This design was run with a modified .lib file in place of the original IHP SG13G2 PDK's. Gate delays, capacitances and power were changed (see the excerpt below), so these are not the results of the original IHP SG13G2. The PDK's .lef, .gds and wire RC files are unchanged.

**src/rtl/piso_stream.sv**
```systemverilog
// Parallel-in/serial-out streamer with valid/ready load, one-word holding buffer
// and per-word bit order; shift_en paces the bit rate.
module piso_stream #(
   parameter int N = 8
) (
   input  logic         clk,
   input  logic         reset,
   input  logic         in_valid,
   output logic         in_ready,
   input  logic [N-1:0] parallel_in,
   input  logic         in_msb_first,
   input  logic         shift_en,
   output logic         serial_out,
   output logic         serial_valid,
   output logic         serial_last,
   busy
);

   // state | meaning
   // IDLE  | nothing to send, holding buffer empty
   // SHIFT | shifter presents a data bit on serial_out
   typedef enum logic {IDLE, SHIFT} state_t;

   localparam int CW = (N > 1) ? $clog2(N) : 1;
   localparam logic [CW-1:0] CNT_LAST = CW'(N - 1);

   state_t         state_q, state_d;
   logic [N-1:0]   sh_q, sh_d;
   logic           dir_q, dir_d;
   logic [CW-1:0]  cnt_q, cnt_d;
   logic [N-1:0]   hold_q, hold_d;
   logic           hold_dir_q, hold_dir_d;
   logic           hold_full_q, hold_full_d;
   logic           xfer;

   assign in_ready     = !hold_full_q;
   assign xfer         = in_valid && !hold_full_q;
   assign serial_valid = (state_q == SHIFT);
   assign serial_last  = (state_q == SHIFT) && (cnt_q == CNT_LAST);
   assign serial_out   = (state_q == SHIFT) && (dir_q ? sh_q[N-1] : sh_q[0]);
   assign busy         = (state_q == SHIFT) || hold_full_q;

   always_comb begin
      state_d     = state_q;
      sh_d        = sh_q;
      dir_d       = dir_q;
      cnt_d       = cnt_q;
      hold_d      = hold_q;
      hold_dir_d  = hold_dir_q;
      hold_full_d = hold_full_q;
      case (state_q)
         IDLE: begin
            if (xfer) begin
               sh_d    = parallel_in;
               dir_d   = in_msb_first;
               cnt_d   = '0;
               state_d = SHIFT;
            end
         end
         SHIFT: begin
            if (shift_en && (cnt_q == CNT_LAST)) begin
               // Held word always goes first so acceptance order is preserved.
               if (hold_full_q) begin
                  sh_d        = hold_q;
                  dir_d       = hold_dir_q;
                  cnt_d       = '0;
                  hold_full_d = 1'b0;
                  if (xfer) begin
                     hold_d      = parallel_in;
                     hold_dir_d  = in_msb_first;
                     hold_full_d = 1'b1;
                  end
               end else if (xfer) begin
                  sh_d  = parallel_in;
                  dir_d = in_msb_first;
                  cnt_d = '0;
               end else begin
                  state_d = IDLE;
               end
            end else begin
               if (shift_en) begin
                  sh_d  = dir_q ? (sh_q << 1) : (sh_q >> 1);
                  cnt_d = cnt_q + CW'(1);
               end
               if (xfer) begin
                  hold_d      = parallel_in;
                  hold_dir_d  = in_msb_first;
                  hold_full_d = 1'b1;
               end
            end
         end
         default: state_d = IDLE;
      endcase
   end

   always_ff @(posedge clk) begin
      if (reset) begin
         state_q     <= IDLE;
         sh_q        <= '0;
         dir_q       <= 1'b0;
         cnt_q       <= '0;
         hold_q      <= '0;
         hold_dir_q  <= 1'b0;
         hold_full_q <= 1'b0;
      end else begin
         state_q     <= state_d;
         sh_q        <= sh_d;
         dir_q       <= dir_d;
         cnt_q       <= cnt_d;
         hold_q      <= hold_d;
         hold_dir_q  <= hold_dir_d;
         hold_full_q <= hold_full_d;
      end
   end

endmodule

```
**config.mk**
```make
export PLATFORM = ihp-sg13g2
export DESIGN_NAME = piso_stream
export DESIGN_NICKNAME = d
export VERILOG_FILES = /design/src/rtl/piso_stream.sv
export SDC_FILE = /design/constraint.sdc
export NUM_CORES = 1
export LEC_CHECK = 0
export ABC_CLOCK_PERIOD_IN_PS = 2000
export BUFFER_PORTS_ARGS = -buffer_cell sg13g2_buf_2
export CORE_MARGIN = 20
export CORE_UTILIZATION = 40
export DETAILED_ROUTE_END_ITERATION = 8
export LIB_FILES = /design/modified/sg13g2_stdcell_typ_1p20V_25C.lib
export PLACE_DENSITY = 0.65
export SETUP_SLACK_MARGIN = 0.5
export SLEW_MARGIN = 0
export SYNTH_ARGS = -nofsm -noshare
export SYNTH_HDL_FRONTEND = slang
export SYNTH_SLANG_ARGS = --single-unit
```
**constraint.sdc**
```tcl
create_clock -name clk -period 2 [get_ports clk]
set_clock_uncertainty 0.05 [all_clocks]
set_input_delay 0.4 -clock clk [delete_from_list [all_inputs] [get_ports clk]]
set_output_delay 0.4 -clock clk [all_outputs]
set_load 0.005 [all_outputs]
```
**ihp-sg13g2_excerpts/config.mk**
```make
# Excerpt of ihp-sg13g2/config.mk
# The design's config.mk overrides what is set with ?=.
export DONT_USE_CELLS += \
sg13g2_lgcp_1 \
sg13g2_sighold \
sg13g2_slgcp_1 \
sg13g2_dfrbp_2
export IO_PLACER_V ?= Metal2
export IO_PLACER_H ?= Metal3
export MIN_ROUTING_LAYER    ?= Metal2
export MAX_ROUTING_LAYER    ?= Metal5
```
**ihp-sg13g2_excerpts/tech.lef**
```lef
# Excerpt of ihp-sg13g2/lef/sg13g2_tech.lef
LAYER Metal1
  TYPE ROUTING ;
  DIRECTION HORIZONTAL ;
  PITCH 0.42 ;
  WIDTH 0.16 ;
END Metal1
LAYER Metal2
  TYPE ROUTING ;
  DIRECTION VERTICAL ;
  PITCH 0.48 ;
  WIDTH 0.20 ;
END Metal2
LAYER Metal3
  TYPE ROUTING ;
  DIRECTION HORIZONTAL ;
  PITCH 0.42 ;
  WIDTH 0.20 ;
END Metal3
LAYER Metal4
  TYPE ROUTING ;
  DIRECTION VERTICAL ;
  PITCH 0.48 ;
  WIDTH 0.20 ;
END Metal4
LAYER Metal5
  TYPE ROUTING ;
  DIRECTION HORIZONTAL ;
  PITCH 0.42 ;
  WIDTH 0.20 ;
END Metal5
# Excerpt of ihp-sg13g2/lef/sg13g2_stdcell.lef
SITE CoreSite
  CLASS CORE ;
  SIZE 0.48 BY 3.78 ;
END CoreSite
```
**ihp-sg13g2_excerpts/setRC.tcl**
```tcl
# Excerpt of ihp-sg13g2/setRC.tcl
# Resistance in kohm and capacitance in pF, per um of wire. Final timing uses extracted values instead.
set_layer_rc -layer Metal2 -resistance 2.53519E-03 -capacitance 1.69121E-04
set_layer_rc -layer Metal3 -resistance 1.54329E-03 -capacitance 1.82832E-04
set_layer_rc -layer Metal4 -resistance 6.31424E-04 -capacitance 1.66454E-04
set_layer_rc -layer Metal5 -resistance 6.84051E-04 -capacitance 8.57431E-05
set_wire_rc -signal -resistance 2.07259E-03 -capacitance 1.73072E-04
set_wire_rc -clock -resistance 2.48603E-03 -capacitance 1.44812E-04
```
**ihp-sg13g2_excerpts/modified/cells.lib**
```liberty
/* Modified .lib (not the original IHP SG13G2 values) */
/* An excerpt, not the whole library; the values are the modified ones that the flow read. It holds,
   for a selection of cell families, the type with the most instances after synthesis of the first
   run. Some cells of the worst setup path after layout of the first run are included. Delay tables
   are given for some arcs of that path, cut to the rows and columns near its slews and loads. Of an
   arc's conditions, only those that set its delay on the path are kept. The other tables are
   samples, cut to their first index points. Other cells, attributes and tables are omitted. */
/* /design/modified/sg13g2_stdcell_typ_1p20V_25C.lib (modified) */
library (sg13g2_stdcell_typ_1p20V_25C) {
  delay_model : table_lookup;
  capacitive_load_unit (1,pf);
  leakage_power_unit : "1pW";
  time_unit : "1ns";
  voltage_unit : "1V";
  nom_voltage : 1.2;
  power_lut_template (POWER_7x7ds1) {
    variable_1 : input_transition_time;
    variable_2 : total_output_net_capacitance;
  }
  lu_table_template (TIMING_DELAY_7x7ds1) {
    variable_1 : input_net_transition;
    variable_2 : total_output_net_capacitance;
  }
  power_lut_template (passive_POWER_7x1ds1) {
    variable_1 : input_transition_time;
  }
  cell (sg13g2_a21oi_1) {
    area : 9.072;
    cell_leakage_power : 50.3699;
    pin (Y) {
      direction : "output";
      function : "!((A1*A2)+B1)";
      max_capacitance : 0.3;
      internal_power () {
        related_pin : "B1";
        rise_power (POWER_7x7ds1) {
          index_1 ("0.0186, 0.0966");
          index_2 ("0.001, 0.0234");
          values ( \
            "0.00138901, 0.00166615", \
            "0.00135219, 0.00151201" \
          );
        }
      }
    }
    pin (A1) {
      direction : "input";
      capacitance : 0.00226044;
    }
    pin (A2) {
      direction : "input";
      capacitance : 0.00228712;
    }
    pin (B1) {
      direction : "input";
      capacitance : 0.00215872;
    }
  }
  cell (sg13g2_a221oi_1) {
    area : 14.5152;
    pin (Y) {
      direction : "output";
      function : "!((A1*A2)+(B1*B2)+C1)";
      max_capacitance : 0.3;
      timing () {
        related_pin : "B1";
        timing_sense : negative_unate;
        timing_type : combinational;
        when : "(A1 * !A2 * B2 * !C1)";
        cell_fall (TIMING_DELAY_7x7ds1) {
          index_1 ("0.0186, 0.0966");
          index_2 ("0.001, 0.0234");
          values ( \
            "0.0680911, 0.209409", \
            "0.11508, 0.272472" \
          );
        }
      }
    }
    pin (A1) {
      direction : "input";
      capacitance : 0.00222491;
    }
    pin (A2) {
      direction : "input";
      capacitance : 0.00225185;
    }
    pin (B1) {
      direction : "input";
      capacitance : 0.0021934;
    }
    pin (B2) {
      direction : "input";
      capacitance : 0.00226544;
    }
    pin (C1) {
      direction : "input";
      capacitance : 0.00214193;
    }
  }
  cell (sg13g2_and3_1) {
    area : 12.7008;
    cell_leakage_power : 85.064;
    pin (X) {
      direction : "output";
      function : "(A*B*C)";
      max_capacitance : 0.3;
      timing () {
        related_pin : "A";
        timing_sense : positive_unate;
        timing_type : combinational;
        cell_rise (TIMING_DELAY_7x7ds1) {
          index_1 ("0.0186, 0.0966, 0.174");
          index_2 ("0.001, 0.0234, 0.039");
          values ( \
            "0.102486, 0.188679, 0.238797", \
            "0.138738, 0.225513, 0.275959", \
            "0.165128, 0.253652, 0.304123" \
          );
        }
      }
    }
    pin (A) {
      direction : "input";
      capacitance : 0.00256108;
    }
    pin (B) {
      direction : "input";
      capacitance : 0.00253955;
    }
    pin (C) {
      direction : "input";
      capacitance : 0.0025477;
    }
  }
  cell (sg13g2_buf_1) {
    area : 7.2576;
    cell_leakage_power : 77.2219;
    pin (X) {
      direction : "output";
      function : "A";
      max_capacitance : 0.3;
      timing () {
        related_pin : "A";
        timing_sense : positive_unate;
        timing_type : combinational;
        cell_fall (TIMING_DELAY_7x7ds1) {
          index_1 ("0.0186, 0.0966, 0.174");
          index_2 ("0.001, 0.0234");
          values ( \
            "0.0579681, 0.11868", \
            "0.0940294, 0.15635", \
            "0.115963, 0.17981" \
          );
        }
      }
    }
    pin (A) {
      direction : "input";
      capacitance : 0.00217285;
    }
  }
  cell (sg13g2_buf_16) {
    area : 45.36;
    pin (X) {
      direction : "output";
      function : "A";
      max_capacitance : 4.8;
      timing () {
        related_pin : "A";
        timing_sense : positive_unate;
        timing_type : combinational;
        cell_rise (TIMING_DELAY_7x7ds1) {
          index_1 ("0.0186, 0.0966");
          index_2 ("0.001, 0.3744");
          values ( \
            "0.0615666, 0.142936", \
            "0.102971, 0.185654" \
          );
        }
      }
    }
    pin (A) {
      direction : "input";
      capacitance : 0.0163679;
    }
  }
  cell (sg13g2_buf_2) {
    area : 9.072;
    pin (X) {
      direction : "output";
      function : "A";
      max_capacitance : 0.6;
      timing () {
        related_pin : "A";
        timing_sense : positive_unate;
        timing_type : combinational;
        cell_fall (TIMING_DELAY_7x7ds1) {
          index_1 ("0.0966, 0.174, 0.3294, 0.6408");
          index_2 ("0.001, 0.0468");
          values ( \
            "0.107062, 0.176164", \
            "0.1333, 0.204498", \
            "0.170317, 0.246749", \
            "0.220406, 0.306409" \
          );
        }
      }
    }
    pin (A) {
      direction : "input";
      capacitance : 0.00251449;
    }
  }
  cell (sg13g2_dfrbpq_1) {
    area : 48.9888;
    cell_leakage_power : 239.943;
    pin (Q) {
      direction : "output";
      function : "IQ";
      max_capacitance : 0.3;
      timing () {
        related_pin : "CLK";
        timing_sense : non_unate;
        timing_type : rising_edge;
        cell_rise (TIMING_DELAY_7x7ds1) {
          index_1 ("0.0186, 0.0966");
          index_2 ("0.001, 0.0234");
          values ( \
            "0.182885, 0.259221", \
            "0.226843, 0.303851" \
          );
        }
      }
    }
    pin (CLK) {
      direction : "input";
      capacitance : 0.00216035;
      internal_power () {
        rise_power (passive_POWER_7x1ds1) {
          index_1 ("0.0186, 0.0966");
          values ( \
            "0.0112677, 0.0108737" \
          );
        }
      }
    }
    pin (D) {
      direction : "input";
      capacitance : 0.0011073;
    }
    pin (RESET_B) {
      direction : "input";
      capacitance : 0.00396759;
    }
    ff (IQ,IQN) {
      clear : "RESET_B'";
      clocked_on : "CLK";
      next_state : "D";
    }
  }
  cell (sg13g2_inv_1) {
    area : 5.4432;
    cell_leakage_power : 45.3623;
    pin (Y) {
      direction : "output";
      function : "!(A)";
      max_capacitance : 0.3;
      timing () {
        related_pin : "A";
        timing_sense : negative_unate;
        timing_type : combinational;
        cell_rise (TIMING_DELAY_7x7ds1) {
          index_1 ("0.0186, 0.0966, 0.174");
          index_2 ("0.001, 0.0234, 0.039");
          values ( \
            "0.0374278, 0.154512, 0.233209", \
            "0.0724968, 0.23183, 0.313662", \
            "0.0900159, 0.293075, 0.384451" \
          );
        }
      }
    }
    pin (A) {
      direction : "input";
      capacitance : 0.00217926;
    }
  }
  cell (sg13g2_mux2_1) {
    area : 18.144;
    cell_leakage_power : 118.243;
    pin (X) {
      direction : "output";
      function : "(!S*A0)+(S*A1)";
      max_capacitance : 0.3;
      timing () {
        related_pin : "A0";
        timing_sense : positive_unate;
        timing_type : combinational;
        cell_rise (TIMING_DELAY_7x7ds1) {
          index_1 ("0.0186, 0.0966, 0.174");
          index_2 ("0.001, 0.0234, 0.039");
          values ( \
            "0.143861, 0.272455, 0.353285", \
            "0.208528, 0.337729, 0.418735", \
            "0.252534, 0.383361, 0.464627" \
          );
        }
      }
    }
    pin (A0) {
      direction : "input";
      capacitance : 0.00289177;
    }
    pin (A1) {
      direction : "input";
      capacitance : 0.00299999;
    }
    pin (S) {
      direction : "input";
      capacitance : 0.00525232;
    }
  }
  cell (sg13g2_nand2_1) {
    area : 7.2576;
    cell_leakage_power : 37.373;
    pin (Y) {
      direction : "output";
      function : "!(A*B)";
      max_capacitance : 0.3;
      internal_power () {
        related_pin : "B";
        rise_power (POWER_7x7ds1) {
          index_1 ("0.0186, 0.0966, 0.174");
          index_2 ("0.001, 0.0234");
          values ( \
            "0.00113171, 0.00121731", \
            "0.0010432, 0.00113833", \
            "0.0011107, 0.00110255" \
          );
        }
      }
    }
    pin (A) {
      direction : "input";
      capacitance : 0.00303023;
    }
    pin (B) {
      direction : "input";
      capacitance : 0.00312703;
    }
  }
  cell (sg13g2_nand4_1) {
    area : 10.8864;
    pin (Y) {
      direction : "output";
      function : "!(A*B*C*D)";
      max_capacitance : 0.3;
      timing () {
        related_pin : "D";
        timing_sense : negative_unate;
        timing_type : combinational;
        cell_fall (TIMING_DELAY_7x7ds1) {
          index_1 ("0.0186, 0.0966, 0.174");
          index_2 ("0.001, 0.0234, 0.039");
          values ( \
            "0.153469, 0.482647, 0.709362", \
            "0.201269, 0.536472, 0.763856", \
            "0.234025, 0.579857, 0.808235" \
          );
        }
      }
    }
    pin (A) {
      direction : "input";
      capacitance : 0.00301458;
    }
    pin (B) {
      direction : "input";
      capacitance : 0.00316086;
    }
    pin (C) {
      direction : "input";
      capacitance : 0.00318052;
    }
    pin (D) {
      direction : "input";
      capacitance : 0.00314931;
    }
  }
  cell (sg13g2_nor2_1) {
    area : 7.2576;
    cell_leakage_power : 58.8757;
    pin (Y) {
      direction : "output";
      function : "!(A+B)";
      max_capacitance : 0.3;
      timing () {
        related_pin : "A";
        timing_sense : negative_unate;
        timing_type : combinational;
        cell_rise (TIMING_DELAY_7x7ds1) {
          index_1 ("0.0186, 0.0966");
          index_2 ("0.001, 0.0234");
          values ( \
            "0.0687946, 0.283584", \
            "0.107601, 0.334626" \
          );
        }
      }
    }
    pin (A) {
      direction : "input";
      capacitance : 0.00297987;
    }
    pin (B) {
      direction : "input";
      capacitance : 0.00286068;
    }
  }
  cell (sg13g2_o21ai_1) {
    area : 9.072;
    cell_leakage_power : 64.5864;
    pin (Y) {
      direction : "output";
      function : "!((A1+A2)*B1)";
      max_capacitance : 0.3;
      timing () {
        related_pin : "A1";
        timing_sense : negative_unate;
        timing_type : combinational;
        cell_rise (TIMING_DELAY_7x7ds1) {
          index_1 ("0.0186, 0.0966, 0.174");
          index_2 ("0.001, 0.0234, 0.039");
          values ( \
            "0.0675099, 0.225863, 0.334294", \
            "0.0963018, 0.258592, 0.367309", \
            "0.115023, 0.286603, 0.395717" \
          );
        }
      }
    }
    pin (A1) {
      direction : "input";
      capacitance : 0.00320297;
    }
    pin (A2) {
      direction : "input";
      capacitance : 0.00317357;
    }
    pin (B1) {
      direction : "input";
      capacitance : 0.00304915;
    }
  }
  cell (sg13g2_or4_1) {
    area : 14.5152;
    cell_leakage_power : 60.8134;
    pin (X) {
      direction : "output";
      function : "(A+B+C+D)";
      max_capacitance : 0.3;
      timing () {
        related_pin : "A";
        timing_sense : positive_unate;
        timing_type : combinational;
        cell_rise (TIMING_DELAY_7x7ds1) {
          index_1 ("0.0186, 0.0966, 0.174");
          index_2 ("0.001, 0.0234");
          values ( \
            "0.095921, 0.194811", \
            "0.157095, 0.255768", \
            "0.199367, 0.299793" \
          );
        }
      }
    }
    pin (A) {
      direction : "input";
      capacitance : 0.00253609;
    }
    pin (B) {
      direction : "input";
      capacitance : 0.00244721;
    }
    pin (C) {
      direction : "input";
      capacitance : 0.0024151;
    }
    pin (D) {
      direction : "input";
      capacitance : 0.00233464;
    }
  }
  cell (sg13g2_tiehi) {
    area : 7.2576;
    cell_leakage_power : 31.9364;
    pin (L_HI) {
      direction : "output";
      function : "1";
    }
  }
}
```
Results with the modified .lib:
# [Cells and area after synthesis of the first run, for the excerpt's cell types]
[synth_cells_by_type] cell="nand2_1" count=32 area_um2=232.2
[synth_cells_by_type] cell="dfrbpq_1" count=23 area_um2=1126.7
[synth_cells_by_type] cell="a21oi_1" count=21 area_um2=190.5
[synth_cells_by_type] cell="a221oi_1" count=13 area_um2=188.7
[synth_cells_by_type] cell="o21ai_1" count=10 area_um2=90.7
[synth_cells_by_type] cell="inv_1" count=10 area_um2=54.4
[synth_cells_by_type] cell="buf_1" count=8 area_um2=58.1
[synth_cells_by_type] cell="nor2_1" count=7 area_um2=50.8
[synth_cells_by_type] cell="and3_1" count=5 area_um2=63.5
[synth_cells_by_type] cell="nand4_1" count=5 area_um2=54.4
[synth_cells_by_type] cell="mux2_1" count=3 area_um2=54.4
[synth_cells_by_type] cell="buf_2" count=2 area_um2=18.1
[synth_cells_by_type] cell="buf_16" count=1 area_um2=45.4
[synth_cells_by_type] cell="or4_1" count=1 area_um2=14.5
[synth_cells_by_type] cell="tiehi" count=1 area_um2=7.3
[synth_cells_by_type] cell="types not in the excerpt (12)" count=30 area_um2=321.0
[synth_cells_by_type] cell="all cells" count=172 area_um2=2570.9

# [Cell delays on the worst setup path of the routed design of the first run]
# Loads are pin plus wire capacitance. Wire resistance can move a delay away from a plain table lookup.
[layout_launch] path_kind="input to register" input_arrival_ns=0.4000
[layout_path_arcs] cell="buf_16" pins="A->X" edge_in_out="rise->rise" input_wire_delay_ns=0.0003 input_transition_ns=0.0006 load_pF=0.0112 arc_delay_ns=0.0542 out_arrival_ns=0.4545
[layout_path_arcs] cell="nand4_1" pins="D->Y" edge_in_out="rise->fall" input_wire_delay_ns=0.0002 input_transition_ns=0.0176 load_pF=0.0065 arc_delay_ns=0.2336 out_arrival_ns=0.6882
[layout_path_arcs] cell="buf_2" pins="A->X" edge_in_out="fall->fall" input_wire_delay_ns=0.0001 input_transition_ns=0.2002 load_pF=0.0107 arc_delay_ns=0.1547 out_arrival_ns=0.8430
[layout_path_arcs] cell="buf_1" pins="A->X" edge_in_out="fall->fall" input_wire_delay_ns=0.0001 input_transition_ns=0.0391 load_pF=0.0067 arc_delay_ns=0.0828 out_arrival_ns=0.9260
[layout_path_arcs] cell="a21oi_2" pins="A2->Y" edge_in_out="fall->rise" input_wire_delay_ns=0.0001 input_transition_ns=0.0334 load_pF=0.0184 arc_delay_ns=0.1603 out_arrival_ns=1.0864
[layout_path_arcs] cell="buf_2" pins="A->X" edge_in_out="rise->rise" input_wire_delay_ns=0.0002 input_transition_ns=0.1490 load_pF=0.0110 arc_delay_ns=0.1382 out_arrival_ns=1.2248
[layout_path_arcs] cell="a221oi_1" pins="B1->Y" edge_in_out="rise->fall" input_wire_delay_ns=0.0002 input_transition_ns=0.0423 load_pF=0.0052 arc_delay_ns=0.1096 out_arrival_ns=1.3346
[layout_path_arcs] cell="a221oi_1" pins="B2->Y" edge_in_out="fall->rise" input_wire_delay_ns=0.0000 input_transition_ns=0.1360 load_pF=0.0021 arc_delay_ns=0.2336 out_arrival_ns=1.5683
[layout_path_end] arrival_time_ns=1.5683 t_required_ns=1.9808 path_slack_ns=0.4125

Results with the modified .lib:
==> results.py, run 1 <==
metrics = {
    "outcome": {
        "status": "finished, final reports clean",
    },
    "synthesis": {
        "synth.distinct_cells": 27,
        "syn_avg_cell_area_um2": 14.9,
        "yosys-top-cells-area": "dfrbpq_1 44%, nand2_1 9.0%, a21oi_1 7.4%, a221oi_1 7.3%, o21ai_1 3.5%",
        "synth_top_area_frac": 0.438,
        "yosysWarnings": 1,
        "synth_cells": 172,
        "ys.flop_type": "dfrbpq_1",
        "yosys.area.top_type": "dfrbpq_1",
        "syn_area_um2": 2570,
        "seq_area_frac_synth": 0.438,
        "synth_seq_cells": 23,
    },
    "drt": {
        "drt-metal2-wl_um": 3050,
        "dr_wl_metal3_um": 2410,
        "drc_errors": 0,
        "vias": 1538,
        "wl_per_cell_um": 22.0,
        "via_per_inst": 5.89,
        "wl_metal4_um": 286,
        "dr.pass1.iters": 4,
        "drt-total-wl_um": 5750,
        "detail-route-antenna-nets": 0,
        "drt_iter0_drc": 121,
    },
    "cells_and_area": {
        "nets": 275,
        "seq_area_um2": 1140,
        "final_common_cell": "buf_1",
        "post-route-util": 0.576,
        "multiInputGateArea_um2": 1360,
        "final_cells": 261,
        "area_growth_pct": 34.9,
        "final_layout_size_suffix_gt1_frac": 0.291,
        "final_cell_mix": "37 x buf_1, 29 x buf_2, 23 x tiehi",
        "antennaDiodeCount": 0,
        "fillCellCount": 369,
    },
    "grt": {
        "grt_pass1_vias": 1540,
        "antenna_found_initial": 0,
        "gr-total-overflow": 0,
        "grt_usage": 0.0573,
        "grt_max_degree": 9,
        "grt_pass1_wl_um": 9220,
    },
    "setup_path": {
        "critPathCaptureType": "flip-flop",
        "worst_ep_required_time_ns": 1.98,
        "cp.arrival_ns": 1.57,
        "worstPathMaxFanout": 5,
        "worst-r2r-setup-slack_ns": 0.43,
        "critPathLaunchType": "primary input",
        "critPathKind": "primary input to flip-flop",
    },
    "timing": {
        "hold_viol": 0,
        "worst_pin_slew_ns": 0.242,
        "setup_tns_ns": 0,
        "slew_viol_final": 0,
        "slew_headroom": 0.903,
        "max_freq_ghz": 0.630,
        "fin_crit_ns": 1.59,
        "finalCritPeriodShare": 0.794,
        "timing.final.setup_violations": 0,
        "rsz0062_at_grt": "yes",
        "drv_fanout": 0,
    },
    "place": {
        "dp_hpwl_um": 4160,
        "place_congestion": 0.509,
        "port-buffer-count": 17,
        "dp_cells": 222,
    },
    "floorplanning": {
        "core_area_um2": 6020,
        "num_tap_cells": 0,
        "row_count": 20,
        "initial_core_util": 0.427,
        "dieArea_um2": 14400,
        "ios": 18,
        "die_y_um": 120,
        "die_w_um": 120,
    },
    "cts": {
        "cts_made_buffers": 5,
        "clock_path_buffers": 2,
        "clock-root-buffer": "buf_4",
        "htree_levels": 2,
        "clk_pin_slew_ns": 0.05,
        "tritoncts": "done",
        "insertion_delay_ns": 0.21,
        "cts.sinks": 23,
    },
    "power_and_ir_drop": {
        "power_density_nw_per_um2": 281,
        "vdd_drop_max_v": 0.00217,
        "leakagePower_nw": 94.1,
    },
    "run": {
        "cap_violations": 0,
    },
    "hold_path": {
        "hp-class": "primary input to flip-flop",
    },
}
logic make-up after synthesis:
group                  synth area share
buffers and inverters            0.0685
AOI/OAI and AO/OA                 0.206
and+or+nand+nor                   0.263
DFF                               0.438
other                           0.00282
muxes                            0.0212
critical path: stages:
cell,delay (ns)
buf_16,0.05
nand4_1,0.23
buf_2,0.15
buf_1,0.08
a21oi_2,0.16
buf_2,0.14
a221oi_1,0.11
a221oi_1,0.23
path summary, 6_finish.rpt:
check / startpoint / endpoint / depth (start not counted)
min reg2reg: hold_q[1] / hold_q[1] / 2
min: reset / cnt_q[0] / 2
max reg2reg: cnt_q[2] / sh_q[5] / 7
max: shift_en / sh_q[5] / 8
sequential cells by signal, summed over array words and instances (netlist names):
name,count
sh_q,8
hold_full_q,1
hold_dir_q,1
hold_q,8
serial_valid,1
dir_q,1
cnt_q,3
cell type report:
| class | instances | share of cell area |
|---|---|---|
| Multi-Input combinational cell | 127 | 0.393 |
| Sequential cell | 23 | 0.327 |
| Timing Repair Buffer | 72 | 0.192 |
| Tie cell | 23 | 0.0481 |
| Clock buffer | 5 | 0.0209 |
| Inverter | 10 | 0.0162 |
| Clock inverter | 1 | 0.00157 |
cell usage after synthesis, types with 2 or more instances:
cell type   n
buf_2       2
a21oi_1    21
and4_1      4
and3_1      5
dfrbpq_1   23
nand2_1    32
nor2_1      7
nand3_1     4
buf_1       8
nor2b_1     3
nand2b_1    7
a22oi_1     3
a221oi_1   13
mux2_1      3
inv_1      10
o21ai_1    10
nand4_1     5
nor3_1      3
per-layer routing:
layer / vias up / track usage / share of wire
Metal1: 793 / - / -
Metal2: 687 / 0.141 / 0.53
Metal3: 58 / 0.0918 / 0.42
Metal4: 0 / 0.00268 / 0.050
Metal5: - / 0 / 0
where the power goes:
| part | switching, mW | internal [mW] |
|---|---|---|
| Sequential | 0.0159 | 0.672 |
| Combinational | 0.0795 | 0.0530 |
| Clock | 0.0878 | 0.0674 |
| Total | 0.183 | 0.792 |
metrics by stage:
stage / total power, mW / worst slack, ns / area, µm² / hold WS (ns)
CTS: 0.967 / 0.494 / 3280 / 0.324
finish: 0.975 / 0.413 / 3470 / 0.342
floorplan: 0.759 / 0.354 / 2770 / 0.329
global route: 1.02 / 0.306 / 3470 / 0.344
global placement: 0.796 / 0.128 / 2980 / 0.351
detailed placement: 0.800 / 0.103 / 2980 / 0.351
what timing repair did:
action / CTS / global route
gates resized for setup: 14 / 30
cloned: 0 / 0
hold buffers: 0 / 0
setup endpoints to repair: 20 / 23
pin swaps: 14 / 21
setup buffers: 22 / 11
No activity file was read; power rests on OpenSTA's default activity.
==> run 2: changes to the inputs <==
--- a/config.mk
+++ b/config.mk
@@ -5,13 +5,13 @@
 export SDC_FILE = /design/constraint.sdc
 export NUM_CORES = 1
 export LEC_CHECK = 0
-export ABC_CLOCK_PERIOD_IN_PS = 2000
+export ABC_CLOCK_PERIOD_IN_PS = 1320
 export BUFFER_PORTS_ARGS = -buffer_cell sg13g2_buf_2
 export CORE_MARGIN = 20
 export CORE_UTILIZATION = 40
 export DETAILED_ROUTE_END_ITERATION = 8
 export LIB_FILES = /design/modified/sg13g2_stdcell_typ_1p20V_25C.lib
-export PLACE_DENSITY = 0.65
+export PLACE_DENSITY = 0.67
 export SETUP_SLACK_MARGIN = 0.5
 export SLEW_MARGIN = 0
 export SYNTH_ARGS = -nofsm -noshare
==> constraint.sdc (replaced) <==
create_clock -name clk -period 1.32 [get_ports clk]
set_clock_uncertainty 0.05 [all_clocks]
set_input_delay 0.264 -clock clk [delete_from_list [all_inputs] [get_ports clk]]
set_output_delay 0.264 -clock clk [all_outputs]
set_load 0.005 [all_outputs]
Results with the modified .lib:
==> results.py, run 2 (same netlist as run 1, synthesis figures left out) <==
metrics = {
    "timing": {
        "finalCritPeriodShare": 1.14,
        "whs_ns": 0.231,
        "worst_slack_ns": -0.181,
        "setup_tns_ns": -2.66,
        "timing.final.setup_violations": 20,
        "rsz0062_at_grt": "yes",
        "drv_fanout": 0,
        "fin_crit_ns": 1.50,
        "hold_viol": 0,
        "worst_pin_slew_ns": 0.236,
        "max_freq_ghz": 0.666,
        "slew_headroom": 0.906,
        "slew_viol_final": 0,
    },
    "setup_path": {
        "critPathTopFamily": "compound AO/OA/AOI/OAI gates",
        "critical_path_buf_inv_count": 1,
        "critPathLaunchType": "flip-flop",
        "slowest_stage": "nand4_1",
        "worst_ep_required_time_ns": 1.30,
        "worstPathMaxFanout": 7,
        "reg2reg_depth": 5,
        "critPathKind": "flip-flop to flip-flop",
        "critPathCaptureType": "flip-flop",
        "r2r_start": "cnt_q[0]",
        "cp.arrival_ns": 1.49,
        "r2r_end": "sh_q[4]",
        "cpMostUsedCell": "a221oi_1",
        "slowest_delay_ns": 0.27,
        "worst-r2r-setup-slack_ns": -0.18,
        "crit_chain": "nand4_1 > buf_2 > a21oi_2 > a221oi_1 > a221oi_1",
        "cp.depth": 5,
    },
    "cts": {
        "insertion_delay_ns": 0.22,
        "htree_levels": 2,
        "cts_hold_repair.buffers": 0,
        "clk_pin_slew_ns": 0.05,
        "tritoncts": "done",
        "clock_path_buffers": 2,
        "cts.sinks": 23,
        "cts_made_buffers": 5,
        "clock-root-buffer": "buf_4",
    },
    "cells_and_area": {
        "final_cells": 279,
        "multiInputGateArea_um2": 1430,
        "area_growth_pct": 48.6,
        "antennaDiodeCount": 0,
        "fillCellCount": 319,
        "final_layout_size_suffix_gt1_frac": 0.344,
        "final_area_um2": 3820,
        "seq_area_um2": 1140,
        "reg_top3": "hold_q x8, sh_q x8, cnt_q x3",
        "final_cell_mix": "48 x buf_1, 28 x buf_2, 23 x tiehi",
        "final_common_cell": "buf_1",
        "post-route-util": 0.634,
        "nets": 291,
    },
    "power_and_ir_drop": {
        "leakagePower_nw": 90.8,
        "vdd_drop_max_v": 0.00382,
        "power_density_nw_per_um2": 410,
        "power.total_mw": 1.56,
    },
    "drt": {
        "wl_per_cell_um": 22.6,
        "drc_errors": 0,
        "dr.pass1.iters": 4,
        "drt-total-wl_um": 6320,
        "via_per_inst": 5.80,
        "detail-route-antenna-nets": 0,
        "dr_wl_metal3_um": 2600,
        "wl_metal4_um": 354,
        "top_layer": "Metal4",
        "drt-metal2-wl_um": 3370,
        "drt_iter0_drc": 126,
        "vias": 1618,
    },
    "floorplanning": {
        "num_tap_cells": 0,
        "row_count": 20,
        "core_area_um2": 6020,
        "die_w_um": 120,
        "ios": 18,
        "initial_core_util": 0.427,
        "die_y_um": 120,
        "dieArea_um2": 14400,
    },
    "hold_path": {
        "hold_start": "reset",
        "hp-class": "primary input to flip-flop",
        "hold-path-cell-count": 2,
        "whs_endpoint": "cnt_q[0]",
    },
    "grt": {
        "grt_pass1_wl_um": 10200,
        "gr-total-overflow": 0,
        "grt_usage": 0.0642,
        "antenna_found_initial": 0,
        "grt_max_degree": 9,
        "grt_pass1_vias": 1626,
    },
    "place": {
        "port-buffer-count": 17,
        "place_area_um2": 3280,
        "place_congestion": 0.485,
        "dp_slack_ns": -0.272,
        "dp_cells": 250,
        "dp_hpwl_um": 4510,
    },
    "run": {
        "cap_violations": 0,
    },
    "outcome": {
        "status": "finished, violations left",
        "failed_checks": "negative setup slack",
    },
}
run 2: cell count changes in the layout (fill, tap and decap cells not counted), moves of 2 or more:
cell     delta
nor3_2      +2
buf_8       +9
nand2_1     +3
nor3_1      -2
nand2_2     -3
a21oi_1    -10
a21oi_2    +10
buf_1      +11
run 2: worst max-delay path by stage:
stage | startpoint | to | slack (ns)
global route | cnt_q[0] | sh_q[0] | -0.30
finish | cnt_q[0] | sh_q[4] | -0.18
global placement | shift_en | sh_q[5] | -0.21
CTS | cnt_q[0] | sh_q[4] | -0.11
detailed placement | shift_en | sh_q[0] | -0.27
floorplan | cnt_q[0] | sh_q[1] | -0.24
run 2: timing repair:
action	CTS	global route
endpoints found under the setup margin	28	28
pin swaps	30	7
resized for setup	37	9
setup buffers	14	7
run 2: layout make-up:
type | count | area share
Sequential cell | 23 | 0.298
Tie cell | 23 | 0.0437
Multi-Input combinational cell | 127 | 0.374
Inverter | 10 | 0.0190
Clock inverter | 1 | 0.00143
Clock buffer | 7 | 0.0228
Timing Repair Buffer | 88 | 0.241
run 2: power by group:
| part | internal, mW | total [mW] | switching [mW] |
|---|---|---|---|
| registers | 1.02 | 1.04 | 0.0221 |
| clock network | 0.115 | 0.268 | 0.153 |
| logic | 0.115 | 0.257 | 0.142 |
| total | 1.25 | 1.56 | 0.317 |
run 2: routing by layer:
| metal | vias up | GRT usage |
|---|---|---|
| Metal1 | 820 | - |
| Metal2 | 738 | 0.175 |
| Metal3 | 60 | 0.0925 |
| Metal4 | 0 | 0 |
| Metal5 | - | 0 |
